==> config.mk <==
export PLATFORM = asap7
export DESIGN_NAME = mult_div_unit_flat
export DESIGN_NICKNAME = d
export VERILOG_FILES = /design/src/rtl/mult_div_unit_if.sv /design/src/rtl/mult_div_unit.sv /design/src/flat_wrapper.sv
export SDC_FILE = /design/constraint.sdc
export NUM_CORES = 1
export LEC_CHECK = 0
export CAP_MARGIN = 10
export CORE_MARGIN = 0.75
export CORE_UTILIZATION = 45
export CORNER = TC
export DETAILED_ROUTE_END_ITERATION = 10
export DONT_BUFFER_PORTS = 1
export GPL_ROUTABILITY_DRIVEN = 0
export GPL_TIMING_DRIVEN = 1
export SYNTH_ARGS = -nofsm -noshare
export SYNTH_HDL_FRONTEND = slang
export SYNTH_SLANG_ARGS = --single-unit
==> constraint.sdc <==
# times in ps, capacitances in fF
create_clock -name CLK -period 470 [get_ports CLK]
set_clock_uncertainty 20 [all_clocks]
set_input_delay 0 -clock CLK [delete_from_list [all_inputs] [get_ports CLK]]
set_output_delay 0 -clock CLK [all_outputs]
set_load 0.5 [all_outputs]
==> src/rtl/mult_div_unit_if.sv <==
`default_nettype none
// ============================================================================
//  Module      : mult_div_unit_if
//  Description : Request/result bundle between the pipeline and the
//                multiply/divide unit (operands, HI/LO writes, status, results).
//  Revision    : 1.0 - initial release
// ============================================================================
interface mult_div_unit_if #(
    parameter int dataWidth = 32
) ();
    logic                 START;
    logic [1:0]           OP;
    logic [dataWidth-1:0] SRCA;
    logic [dataWidth-1:0] SRCB;
    logic                 HI_WE;
    logic                 LO_WE;
    logic [dataWidth-1:0] WD;
    logic                 BUSY;
    logic                 DONE;
    logic                 DIVZ;
    logic [dataWidth-1:0] HI;
    logic [dataWidth-1:0] LO;

    // Requester side: issues operations and HI/LO writes
    modport master (
        output START, OP, SRCA, SRCB, HI_WE, LO_WE, WD,
        input  BUSY, DONE, DIVZ, HI, LO
    );

    // Unit side
    modport slave (
        input  START, OP, SRCA, SRCB, HI_WE, LO_WE, WD,
        output BUSY, DONE, DIVZ, HI, LO
    );
endinterface
`default_nettype wire

==> src/rtl/mult_div_unit.sv <==
`default_nettype none
// ============================================================================
//  Module      : mult_div_unit
//  Description : Iterative MIPS-style multiply/divide unit. Shift-add multiply
//                and restoring shift-subtract divide, one bit per cycle, on
//                operand magnitudes with a sign fix-up cycle. Results land in
//                the HI/LO registers, which can also be written directly.
//  Options     : `define MDU_EARLY_TERM_EN to stop multiply iterations once
//                the remaining multiplier bits are all zero.
//  Revision    : 1.0 - initial release
// ============================================================================
module mult_div_unit #(
    parameter int dataWidth = 32
) (
    input  wire logic      CLK,
    input  wire logic      RST,
    mult_div_unit_if.slave bus
);
    localparam int W     = dataWidth;
    localparam int CNT_W = $clog2(dataWidth + 1);

    typedef enum logic [1:0] {
        S_IDLE = 2'd0,
        S_RUN  = 2'd1,
        S_FIX  = 2'd2,
        S_DONE = 2'd3
    } state_t;

    state_t           state_q;
    logic [CNT_W-1:0] cnt_q;
    // Multiply: prod_q accumulates, mcand_q shifts left, mplier_q shifts right.
    // Divide:   prod_q = {remainder, dividend/quotient}, mcand_q[W-1:0] = divisor.
    logic [2*W-1:0]   prod_q;
    logic [2*W-1:0]   mcand_q;
    logic [W-1:0]     mplier_q;
    logic             is_div_q;
    logic             neg_res_q;
    logic             neg_rem_q;
    logic             divz_pend_q;
    logic [W-1:0]     hi_q;
    logic [W-1:0]     lo_q;
    logic             busy_q;
    logic             done_q;
    logic             divz_q;

    logic             op_div_d;
    logic             op_signed_d;
    logic [W-1:0]     mag_a_d;
    logic [W-1:0]     mag_b_d;
    logic [W:0]       rem_shift_d;
    logic             rem_ge_d;
    logic [W-1:0]     rem_sub_d;
    logic [W-1:0]     rem_fix_d;
    logic [W-1:0]     quo_fix_d;
    logic [2*W-1:0]   prod_step_d;
    logic [2*W-1:0]   fix_d;
    logic             last_iter_d;

    // Operand magnitudes, one iteration step, last-iteration detect and sign fix-up
    always_comb begin
        op_div_d    = bus.OP[1];
        op_signed_d = bus.OP[0];
        mag_a_d     = (op_signed_d && bus.SRCA[W-1]) ? -bus.SRCA : bus.SRCA;
        mag_b_d     = (op_signed_d && bus.SRCB[W-1]) ? -bus.SRCB : bus.SRCB;

        // Remainder is kept one bit wider while shifting so the trial compare
        // never loses the bit shifted out of the top.
        rem_shift_d = prod_q[2*W-1:W-1];
        rem_ge_d    = (rem_shift_d >= {1'b0, mcand_q[W-1:0]});
        rem_sub_d   = rem_shift_d[W-1:0] - mcand_q[W-1:0];

        if (is_div_q) begin
            prod_step_d = rem_ge_d ? {rem_sub_d, prod_q[W-2:0], 1'b1}
                                   : {rem_shift_d[W-1:0], prod_q[W-2:0], 1'b0};
        end else begin
            prod_step_d = mplier_q[0] ? (prod_q + mcand_q) : prod_q;
        end

`ifdef MDU_EARLY_TERM_EN
        last_iter_d = (cnt_q == CNT_W'(W - 1)) ||
                      (!is_div_q && (mplier_q[W-1:1] == '0));
`else
        last_iter_d = (cnt_q == CNT_W'(W - 1));
`endif

        rem_fix_d = neg_rem_q ? -prod_q[2*W-1:W] : prod_q[2*W-1:W];
        quo_fix_d = neg_res_q ? -prod_q[W-1:0]   : prod_q[W-1:0];
        if (is_div_q) begin
            fix_d = {rem_fix_d, quo_fix_d};
        end else begin
            fix_d = neg_res_q ? -prod_q : prod_q;
        end
    end

    // Control FSM with datapath registers and registered status outputs
    always_ff @(posedge CLK) begin
        if (RST) begin
            state_q     <= S_IDLE;
            cnt_q       <= '0;
            prod_q      <= '0;
            mcand_q     <= '0;
            mplier_q    <= '0;
            is_div_q    <= 1'b0;
            neg_res_q   <= 1'b0;
            neg_rem_q   <= 1'b0;
            divz_pend_q <= 1'b0;
            hi_q        <= '0;
            lo_q        <= '0;
            busy_q      <= 1'b0;
            done_q      <= 1'b0;
            divz_q      <= 1'b0;
        end else begin
            done_q <= 1'b0;
            divz_q <= 1'b0;
            case (state_q)
                S_IDLE: begin
                    if (bus.HI_WE) hi_q <= bus.WD;
                    if (bus.LO_WE) lo_q <= bus.WD;
                    if (bus.START) begin
                        is_div_q  <= op_div_d;
                        neg_res_q <= op_signed_d && (bus.SRCA[W-1] ^ bus.SRCB[W-1]);
                        neg_rem_q <= op_signed_d && op_div_d && bus.SRCA[W-1];
                        cnt_q     <= '0;
                        if (op_div_d) begin
                            prod_q   <= {{W{1'b0}}, mag_a_d};
                            mcand_q  <= {{W{1'b0}}, mag_b_d};
                            mplier_q <= '0;
                        end else begin
                            prod_q   <= '0;
                            mcand_q  <= {{W{1'b0}}, mag_a_d};
                            mplier_q <= mag_b_d;
                        end
                        if (op_div_d && (bus.SRCB == '0)) begin
                            divz_pend_q <= 1'b1;
                            state_q     <= S_DONE;
                        end else begin
                            divz_pend_q <= 1'b0;
                            busy_q      <= 1'b1;
                            state_q     <= S_RUN;
                        end
                    end
                end
                S_RUN: begin
                    prod_q <= prod_step_d;
                    if (!is_div_q) begin
                        mcand_q  <= mcand_q << 1;
                        mplier_q <= mplier_q >> 1;
                    end
                    cnt_q <= cnt_q + CNT_W'(1);
                    if (last_iter_d) state_q <= S_FIX;
                end
                S_FIX: begin
                    prod_q  <= fix_d;
                    busy_q  <= 1'b0;
                    state_q <= S_DONE;
                end
                S_DONE: begin
                    done_q <= 1'b1;
                    if (divz_pend_q) begin
                        divz_q <= 1'b1;
                    end else begin
                        hi_q <= prod_q[2*W-1:W];
                        lo_q <= prod_q[W-1:0];
                    end
                    state_q <= S_IDLE;
                end
                default: state_q <= S_IDLE;
            endcase
        end
    end

    assign bus.BUSY = busy_q;
    assign bus.DONE = done_q;
    assign bus.DIVZ = divz_q;
    assign bus.HI   = hi_q;
    assign bus.LO   = lo_q;
endmodule
`default_nettype wire

==> src/flat_wrapper.sv <==
// flat-port wrapper written by rule: the top's interface ports become plain ports
module mult_div_unit_flat 
#(
    parameter int dataWidth = 32
)
  (CLK, RST, bus_START, bus_OP, bus_SRCA, bus_SRCB, bus_HI_WE, bus_LO_WE, bus_WD, bus_BUSY, bus_DONE, bus_DIVZ, bus_HI, bus_LO);
  mult_div_unit_if #(.dataWidth(dataWidth)) bus_i ();
  input  wire logic CLK;
  input  wire logic RST;
  input wire logic [$bits(bus_i.START)-1:0] bus_START;
  input wire logic [$bits(bus_i.OP)-1:0] bus_OP;
  input wire logic [$bits(bus_i.SRCA)-1:0] bus_SRCA;
  input wire logic [$bits(bus_i.SRCB)-1:0] bus_SRCB;
  input wire logic [$bits(bus_i.HI_WE)-1:0] bus_HI_WE;
  input wire logic [$bits(bus_i.LO_WE)-1:0] bus_LO_WE;
  input wire logic [$bits(bus_i.WD)-1:0] bus_WD;
  output wire logic [$bits(bus_i.BUSY)-1:0] bus_BUSY;
  output wire logic [$bits(bus_i.DONE)-1:0] bus_DONE;
  output wire logic [$bits(bus_i.DIVZ)-1:0] bus_DIVZ;
  output wire logic [$bits(bus_i.HI)-1:0] bus_HI;
  output wire logic [$bits(bus_i.LO)-1:0] bus_LO;
  assign bus_i.START = bus_START;
  assign bus_i.OP = bus_OP;
  assign bus_i.SRCA = bus_SRCA;
  assign bus_i.SRCB = bus_SRCB;
  assign bus_i.HI_WE = bus_HI_WE;
  assign bus_i.LO_WE = bus_LO_WE;
  assign bus_i.WD = bus_WD;
  assign bus_BUSY = bus_i.BUSY;
  assign bus_DONE = bus_i.DONE;
  assign bus_DIVZ = bus_i.DIVZ;
  assign bus_HI = bus_i.HI;
  assign bus_LO = bus_i.LO;
  mult_div_unit #(.dataWidth(dataWidth)) u_core (.CLK(CLK), .RST(RST), .bus(bus_i));
endmodule
==> results of run 1 <==
## routing by layer
layer / vias up / wire [um]
M1: 12400 / -
M3: 3236 / 6620
M6: 6 / 9
M4: 444 / 1740
M5: 16 / 647
M2: 19000 / 4100
M7: - / 3
## metrics by stage
step	util	cells	hold WS [ps]	TNS [ps]
final	0.565	4100	-28.3	-40.8
after global placement	0.470	3184	-13.5	-4.86
after CTS	0.540	3869	-110	-2.22
after detailed placement	0.470	3184	-11.9	-7.06
after floorplan	-	2924	1.07	-1.05
after global routing	0.565	4100	-27.9	-41.1
## worst max-delay path, delay by kind of cell, from the launching register on
family / cells / cell delay, ps
buffers and inverters: 9 / 185
AND/OR/NAND/NOR: 2 / 90
flip-flops: 1 / 58
AO/OA/AOI/OAI: 2 / 54
## placed cells by master, fill, tap and decap left out, types with 168 or more instances in the layout
cell type    n
OA21x2     176
OA211x2    168
NAND2x1    201
INVx1      202
AND2x2     179
BUFx2      831
AO21x1     172
XNOR2x2    176
BUFx3      278
DFFHQNx1   231
## cells by family after synthesis
family,count (synthesis),share of synthesized area
adders and majority gates,58,0.0216
AOI/OAI and AO/OA,1026,0.363
and+or+nand+nor,843,0.216
xor gates and xnor gates,275,0.123
DFF,239,0.194
buffers and inverters,483,0.0821
## cells in the mapped netlist, types with 83 or more instances
cell type  count  area [um^2]
AND2x2       179         15.7
AND3x1        89         7.79
AO21x1       176         15.4
AOI211x1     111         19.4
BUFx2        265         19.3
DFFHQNx1     239         69.7
INVx1        208         9.10
NAND2x1      209         18.3
OA211x2      168         19.6
OA21x2       176         18.0
OR3x1         83         7.26
XNOR2x2      176         28.2
XOR2x2        98         15.7
## final timing paths
check	from	endpoint	slack (ps)	depth (start not counted)
worst max-delay path	u_core.state_q[0]	u_core.bus.HI[5]	-11	13
worst min-delay path	RST	u_core.prod_q[63]	-28	2
worst max register to register	u_core.state_q[0]	u_core.bus.HI[5]	-11	13
worst min register to register	u_core.mcand_q[63]	u_core.mcand_q[63]	55	2
## state kept, by name, indices dropped and copies added, names as in the netlist
signal and count:
u_core.bus.BUSY 1, u_core.bus.DIVZ 1, u_core.bus.DONE 1, u_core.bus.HI 32, u_core.bus.LO 32, u_core.cnt_q 6
u_core.divz_pend_q 1, u_core.is_div_q 1, u_core.mcand_q 64, u_core.mplier_q 32, u_core.neg_rem_q 1, u_core.neg_res_q 1
u_core.prod_q 64, u_core.state_q 2
## power by group
part	total, W	internal [W]	switching, W	leakage [nW]
Sequential	0.000811	0.000725	0.0000861	54.0
Clock	0.000541	0.000281	0.000260	10.4
Combinational	0.00217	0.00112	0.00104	370
## layout make-up
class                           instances  share of cell area
Multi-Input combinational cell       2202               0.583
Tap cell                              261              0.0170
Clock buffer                           22              0.0135
Inverter                              208              0.0206
Clock inverter                          6             0.00206
Timing Repair Buffer                 1162               0.208
Sequential cell                       239               0.156
## what timing repair did
action | in CTS | in global routing
hold endpoints to repair | 204 | 98
setup buffers | 11 | 44
endpoints found under the setup margin | 14 | 55
pin swaps | 5 | 56
hold buffers | 646 | 186
resized for setup | 6 | 46
cloned | 0 | 2
==> impl_metrics.env, run 1 <==
export IMPL_synthFlopType="DFFHQNx1"
export IMPL_layout_nets=3934
export IMPL_cts_num_sinks=239
export IMPL_grt_usage=0.165
export IMPL_place_area_um2=372
export IMPL_route_detailed_drc=0
export IMPL_drv_slew=0
export IMPL_holdWs_ps=-28.3
export IMPL_via_per_inst=8.56
export IMPL_critPathSlowestCell="NAND2x1"
export IMPL_core_area_um2=792
export IMPL_cp_end_kind="flop"
export IMPL_relSlewSlack=0.159
export IMPL_start_util=0.453
export IMPL_layout_setup_ws_ps=-10.8
export IMPL_cts_buffers=16
export IMPL_drv_cap=0
export IMPL_first_global_vias=29500
export IMPL_vias=35100
export IMPL_setup_violations=10
export IMPL_cpPeakStageDelay_ps=62
export IMPL_cts_tree="done"
export IMPL_hold_violations=19
export IMPL_fin_area_um2=447
export IMPL_m3_usage=0.353
export IMPL_seq_area_um2=69.8
export IMPL_dpl_worst_slack_ps=-4.25
export IMPL_io_buffers=0
export IMPL_cts_path_max_buffers=3
export IMPL_die_y_um=29.7
export IMPL_status="complete, but fails checks"
export IMPL_ys_warn_count=1
export IMPL_period_minus_slack_ps=481
export IMPL_cp_max_fo=97
export IMPL_drive_gt1_frac=0.587
export IMPL_busiest_layer="M3"
export IMPL_routed_wl_um=13100
export IMPL_cpMostUsedCell="BUFx2"
export IMPL_wire_per_inst_um=3.20
export IMPL_rows=104
export IMPL_area_growth_pct=24.6
export IMPL_drt_iter0_markers=872
export IMPL_netlist_instances=2924
export IMPL_grt_first_pass_wirelength_um=17900
export IMPL_diodes=0
export IMPL_dieArea_um2=884
export IMPL_critPathLaunchType="flop"
export IMPL_worst_ir_drop_vdd_mv=3.13
export IMPL_ys_seq_elements=239
export IMPL_grt_setup_unrepaired="yes"
export IMPL_tightest_slew_ps=269
export IMPL_synth_cell_types=47
export IMPL_finalPower_w=0.00352
export IMPL_hpwl_um=9180
export IMPL_leakage_nw=435
export IMPL_worstPathArrival_ps=542
export IMPL_m4_usage=0.0413
export IMPL_critPathKind="reg -> reg"
export IMPL_grt_overflow=0
export IMPL_clkTransAtPathRegs_ps=18
export IMPL_max_freq_ghz=2.08
export IMPL_dr_pass1_iters=8
export IMPL_required_ps=531
export IMPL_antenna_left=0
export IMPL_violations="hold timing, setup timing"
export IMPL_multi_input_area_um2=260
export IMPL_num_fill_cells=3791
export IMPL_cts_root_buf="BUFx8"
export IMPL_die_w_um=29.7
export IMPL_hold_class="in -> reg"
export IMPL_syn_avg_cell_area_um2=0.123
export IMPL_syn_area_um2=359
export IMPL_yosysSeqAreaShare=0.194
export IMPL_grt_use_m2=0.349
export IMPL_synth_nets=3029
export IMPL_power_density_nw_per_um2=7870
export IMPL_ios=170
export IMPL_fin_crit_sh=1.02
export IMPL_clk_latency_ps=95
export IMPL_async_reset_ff_frac=0
export IMPL_crit_chain="BUFx6f, OR2x2, BUFx12f, NAND2x1, OA211x2, AOI211x1, BUFx2, BUFx2, BUFx2, BUFx2, BUFx2, BUFx2, BUFx2"
export IMPL_htreeDepth=1
export IMPL_grt_max_degree=141
Power figures use the tool's default switching activity.
==> inputs of run 2 (changes only) <==
--- a/config.mk
+++ b/config.mk
@@ -13,6 +13,8 @@
 export DONT_BUFFER_PORTS = 1
 export GPL_ROUTABILITY_DRIVEN = 0
 export GPL_TIMING_DRIVEN = 1
+export REMOVE_ABC_BUFFERS = 1
+export SKIP_CTS_REPAIR_TIMING = 1
 export SYNTH_ARGS = -nofsm -noshare
 export SYNTH_HDL_FRONTEND = slang
 export SYNTH_SLANG_ARGS = --single-unit
==> constraint.sdc (replaced) <==
# times in ps, capacitances in fF
create_clock -name CLK -period 470 [get_ports CLK]
set_clock_uncertainty 20 [all_clocks]
set_input_delay 23.5 -clock CLK [delete_from_list [all_inputs] [get_ports CLK]]
set_output_delay 23.5 -clock CLK [all_outputs]
set_load 0.5 [all_outputs]
==> run 2 against run 1 <==
  * Critical endpoint is now u_core.prod_q[52]
  * Clock-buffer cell count up 1
  * Combinational power down 7%
  * First-iteration DRC count up 6.8%
  * Via count down 5.2%
  * The run ends with setup timing unresolved
  * Largest cell class unchanged
  * Design area down 5.1%
==> impl_metrics.env, run 2 (synthesized netlist as in run 1, its figures left out) <==
export IMPL_status="complete, but fails checks"
export IMPL_violations="setup timing"
export IMPL_fin_crit_sh=1.02
export IMPL_drv_cap=0
export IMPL_grt_usage=0.145
export IMPL_holdWs_ps=1.43
export IMPL_cp_end_kind="flop"
export IMPL_core_area_um2=792
export IMPL_grt_setup_unrepaired="yes"
export IMPL_hold_violations=0
export IMPL_antenna_left=0
export IMPL_hold_class="in -> reg"
export IMPL_setup_violations=7
export IMPL_relSlewSlack=0.218
export IMPL_drive_gt1_frac=0.550
export IMPL_cp_max_fo=5
export IMPL_cts_tree="done"
export IMPL_max_freq_ghz=2.08
export IMPL_clk_latency_ps=93
export IMPL_critPathLaunchType="flop"
export IMPL_dr_pass1_iters=4
export IMPL_drv_slew=0
export IMPL_r2r_cells=12
export IMPL_grt_first_pass_wirelength_um=15900
export IMPL_layout_setup_ws_ps=-10.8
export IMPL_cts_path_max_buffers=3
export IMPL_final_common_cell="BUFx2"
export IMPL_vias=33200
export IMPL_die_w_um=29.7
export IMPL_place_area_um2=372
export IMPL_layout_cells_most_common_list="531 x BUFx2, 282 x BUFx3, 229 x DFFHQNx1, 208 x NAND2x1, 204 x INVx1"
export IMPL_rows=104
export IMPL_worstPathArrival_ps=530
export IMPL_dieArea_um2=884
export IMPL_cts_num_sinks=239
export IMPL_reg_top3="u_core.mcand_q: 64 flops, u_core.prod_q: 64 flops"
export IMPL_cts_buffers=17
export IMPL_finish_utilization=0.536
export IMPL_critPathKind="reg -> reg"
export IMPL_required_ps=520
export IMPL_worst_ir_drop_vdd_mv=3.10
export IMPL_tightest_slew_ps=250
export IMPL_route_detailed_drc=0
export IMPL_drt_iter0_markers=931
export IMPL_via_per_inst=8.75
export IMPL_dpl_worst_slack_ps=-6.96
export IMPL_cts_root_buf="BUFx8"
export IMPL_fin_area_um2=424
export IMPL_hpwl_um=8650
export IMPL_die_y_um=29.7
export IMPL_io_buffers=0
export IMPL_num_fill_cells=3937
export IMPL_start_util=0.453
export IMPL_layout_nets=3634
export IMPL_clkTransAtPathRegs_ps=17
export IMPL_finalSetupTns_ps=-31.7
export IMPL_ios=170
export IMPL_diodes=0
export IMPL_grt_overflow=0
export IMPL_area_growth_pct=18.2
export IMPL_htreeDepth=1
export IMPL_power_density_nw_per_um2=7850
export IMPL_leakage_nw=402
export IMPL_first_global_vias=25800
export IMPL_period_minus_slack_ps=481
export IMPL_routed_wl_um=12100
export IMPL_grt_max_degree=141
export IMPL_wire_per_inst_um=3.19
export IMPL_min_path_cells=3
-- run 2: cell count changes in the layout (fill, tap and decap cells not counted), sizes merged --
| cell | before | now |
|---|---|---|
| BUF | 1184 | 884 |
-- run 2: final timing paths --
check | from | endpoint | slack, ps
max | u_core.mcand_q[0] | u_core.prod_q[52] | -11
min | bus_LO_WE | u_core.bus.LO[10] | 1
max reg2reg | u_core.mcand_q[0] | u_core.prod_q[52] | -11
min reg2reg | u_core.bus.LO[16] | u_core.bus.LO[16] | 38
-- run 2: critical path: stages (launching register included) --
cell	delay, ps
DFFHQNx1	66
NOR2x1	24
FAx1	25
MAJx2	34
MAJx2	31
OA211x2	37
OA33x2	44
AO21x1	28
OA21x2	35
OA211x2	35
AO21x1	24
OR4x1	37
AOI221x1	17
-- run 2: metal layers --
layer | up-vias | GRT usage | routed length (um)
M7 | - | 0 | 4
M6 | 4 | 0 | 8
M5 | 12 | 0.0301 | 396
M4 | 277 | 0.0352 | 1600
M3 | 2809 | 0.299 | 5970
M2 | 18300 | 0.338 | 4160
M1 | 11800 | - | -
-- run 2: area by class of cell --
cell class              count  area [um^2]  share of cell area
multi-input cells        2202          260               0.613
repair buffers            861         70.8               0.167
flip-flops and latches    239         69.8               0.165
inverters                 208         9.16              0.0216
well taps                 261         7.61              0.0180
clock buffers              23         5.58              0.0132
clock inverters             6        0.860             0.00203
-- run 2: report_power, final --
part / switching, W / internal, W / total [W]
clock: 0.000250 / 0.000252 / 0.000502
sequential: 0.0000881 / 0.000727 / 0.000815
combinational: 0.000989 / 0.00102 / 0.00201
-- run 2: per-stage QoR --
stage / power (W) / std cells
after floorplan: 0.00215 / 2649
after global placement: 0.00256 / 3185
after CTS: 0.00305 / 3214
final: 0.00333 / 3800
after global routing: 0.00340 / 3800
after detailed placement: 0.00257 / 3185
==> inputs of run 3 (changes only) <==
==> constraint.sdc (replaced) <==
# times in ps, capacitances in fF
create_clock -name CLK -period 620 [get_ports CLK]
set_clock_uncertainty 20 [all_clocks]
set_input_delay 31 -clock CLK [delete_from_list [all_inputs] [get_ports CLK]]
set_output_delay 31 -clock CLK [all_outputs]
set_load 0.5 [all_outputs]
==> run 3 against run 2 <==
  * The flow now finishes without violations
  * Critical path type unchanged
  * Die area unchanged
  * Global-route usage down 0.33 points
  * Critical endpoint is now u_core.prod_q[37]
  * Sequential share of layout area up 1.7 points
  * Critical path depth down 1
  * Total power down 30%
==> impl_metrics.env, run 3 (synthesized netlist as in run 1, its figures left out) <==
export IMPL_instances_no_fill=3338
export IMPL_layout_nets=3172
export IMPL_grt_usage=0.142
export IMPL_wl_m2_um=4160
export IMPL_route_detailed_drc=0
export IMPL_cp_max_fo=12
export IMPL_layout_cells_most_common_list="321 x BUFx2, 238 x DFFHQNx1, 209 x NAND2x1, 206 x INVx1, 179 x AND2x2"
export IMPL_m4_wirelength_um=1290
export IMPL_die_y_um=29.7
export IMPL_fin_crit_sh=0.896
export IMPL_grt_setup_unrepaired="no"
export IMPL_leakage_nw=336
export IMPL_critPathSlowestCell="DFFHQNx1"
export IMPL_hpwl_um=8340
export IMPL_cts_num_sinks=239
export IMPL_worst_ir_drop_vdd_mv=2.07
export IMPL_routed_wl_um=11400
export IMPL_htreeDepth=1
export IMPL_power_density_nw_per_um2=6070
export IMPL_max_freq_ghz=1.80
export IMPL_setup_violations=0
export IMPL_wire_per_inst_um=3.43
export IMPL_wl_m3_um=5630
export IMPL_clkTransAtPathRegs_ps=17
export IMPL_vias=30700
export IMPL_tightest_slew_ps=307
export IMPL_cts_root_buf="BUFx8"
export IMPL_cts_buffers=16
export IMPL_worstPathArrival_ps=609
export IMPL_hold_violations=0
export IMPL_dieArea_um2=884
export IMPL_cts_path_max_buffers=3
export IMPL_area_growth_pct=7.01
export IMPL_finish_utilization=0.485
export IMPL_period_minus_slack_ps=555
export IMPL_antenna_left=0
export IMPL_dp_cells=2990
export IMPL_grt_max_degree=141
export IMPL_io_buffers=0
export IMPL_ios=170
export IMPL_critPathKind="reg -> reg"
export IMPL_first_global_vias=25200
export IMPL_relSlewSlack=0.0400
export IMPL_cts_tree="done"
export IMPL_crit_chain="INVx1, AO21x1, AO32x1, AO221x1, AO221x1, AO21x1, AOI21x1, BUFx3, OR5x1, OA211x2, AOI221x1"
export IMPL_clk_latency_ps=90
export IMPL_reg_top3="u_core.mcand_q: 64 flops, u_core.prod_q: 64 flops"
export IMPL_die_w_um=29.7
export IMPL_drv_cap=0
export IMPL_final_common_cell="BUFx2"
export IMPL_grt_first_pass_wirelength_um=15600
export IMPL_dr_pass1_iters=4
export IMPL_drt_iter0_markers=838
export IMPL_cp_end_kind="flop"
export IMPL_hold_class="in -> reg"
export IMPL_status="finished clean"
export IMPL_required_ps=674
export IMPL_grt_overflow=0
export IMPL_core_area_um2=792
export IMPL_start_util=0.453
export IMPL_cpPeakStageDelay_ps=88
export IMPL_drv_slew=0
export IMPL_critPathLaunchType="flop"
export IMPL_drive_gt1_frac=0.475
export IMPL_diodes=0
export IMPL_rows=104
export IMPL_via_per_inst=9.21
-- run 3: cell count changes in the layout (fill, tap and decap cells not counted), sizes merged --
| cell | before | now |
|---|---|---|
| BUF | 884 | 426 |
| INV | 213 | 210 |
| CKINVDC | 1 | 0 |
-- run 3: layout make-up --
class | count | area, um^2
fillers | 3953 | 408
multi-input cells | 2202 | 259
flip-flops and latches | 239 | 69.7
repair buffers | 400 | 31.0
inverters | 208 | 9.13
well taps | 261 | 7.61
clock buffers | 26 | 6.65
clock inverters | 2 | 0.175
-- run 3: critical path, delay by kind of cell (launching register included) --
family	cells	cell delay, ps
DFF	1	88
AOI/OAI and AO/OA	8	271
buffers and inverters	2	106
and+or+nand+nor	1	49
-- run 3: worst paths after layout --
check                                  startpoint            endpoint  slack, ps  cells past startpoint
worst max-delay path            u_core.prod_q[42]   u_core.prod_q[37]         65                     11
worst min-delay path                 bus_SRCA[13]  u_core.mcand_q[13]        0.2                      6
worst max register to register  u_core.prod_q[42]   u_core.prod_q[37]         65                     11
worst min register to register  u_core.bus.LO[24]   u_core.bus.LO[24]         38                      1
-- run 3: power breakdown --
part / internal [W] / switching [W] / total (W)
Clock: 0.000225 / 0.000178 / 0.000402
Combinational: 0.000614 / 0.000650 / 0.00126
Sequential: 0.000550 / 0.000110 / 0.000661
Total: 0.00139 / 0.000938 / 0.00233
-- run 3: stage by stage --
step / setup TNS (ps) / power [W] / instance area [um^2] / hold slack (ps) / setup slack [ps]
5_1_grt: 0 / 0.00238 / 384 / 0.0801 / 59.4
6_report: 0 / 0.00233 / 384 / 0.200 / 64.6
3_5_place_dp: 0 / 0.00184 / 353 / 22.7 / 80.0
2_1_floorplan: -49496 / 0.00163 / 338 / 5.71 / -550
3_3_place_gp: 0 / 0.00184 / 353 / 22.7 / 85.7
4_1_cts: 0 / 0.00224 / 360 / -76.1 / 76.7
-- run 3: per-layer routing --
metal | global-route usage | up-vias | share of wire
M5 | 0.0285 | 6 | 0.031
M6 | 0 | 0 | 0.00035
M3 | 0.293 | 2456 | 0.49
M4 | 0.0405 | 257 | 0.11
M2 | 0.325 | 17100 | 0.36
M7 | 0 | - | 0
M1 | - | 10900 | -
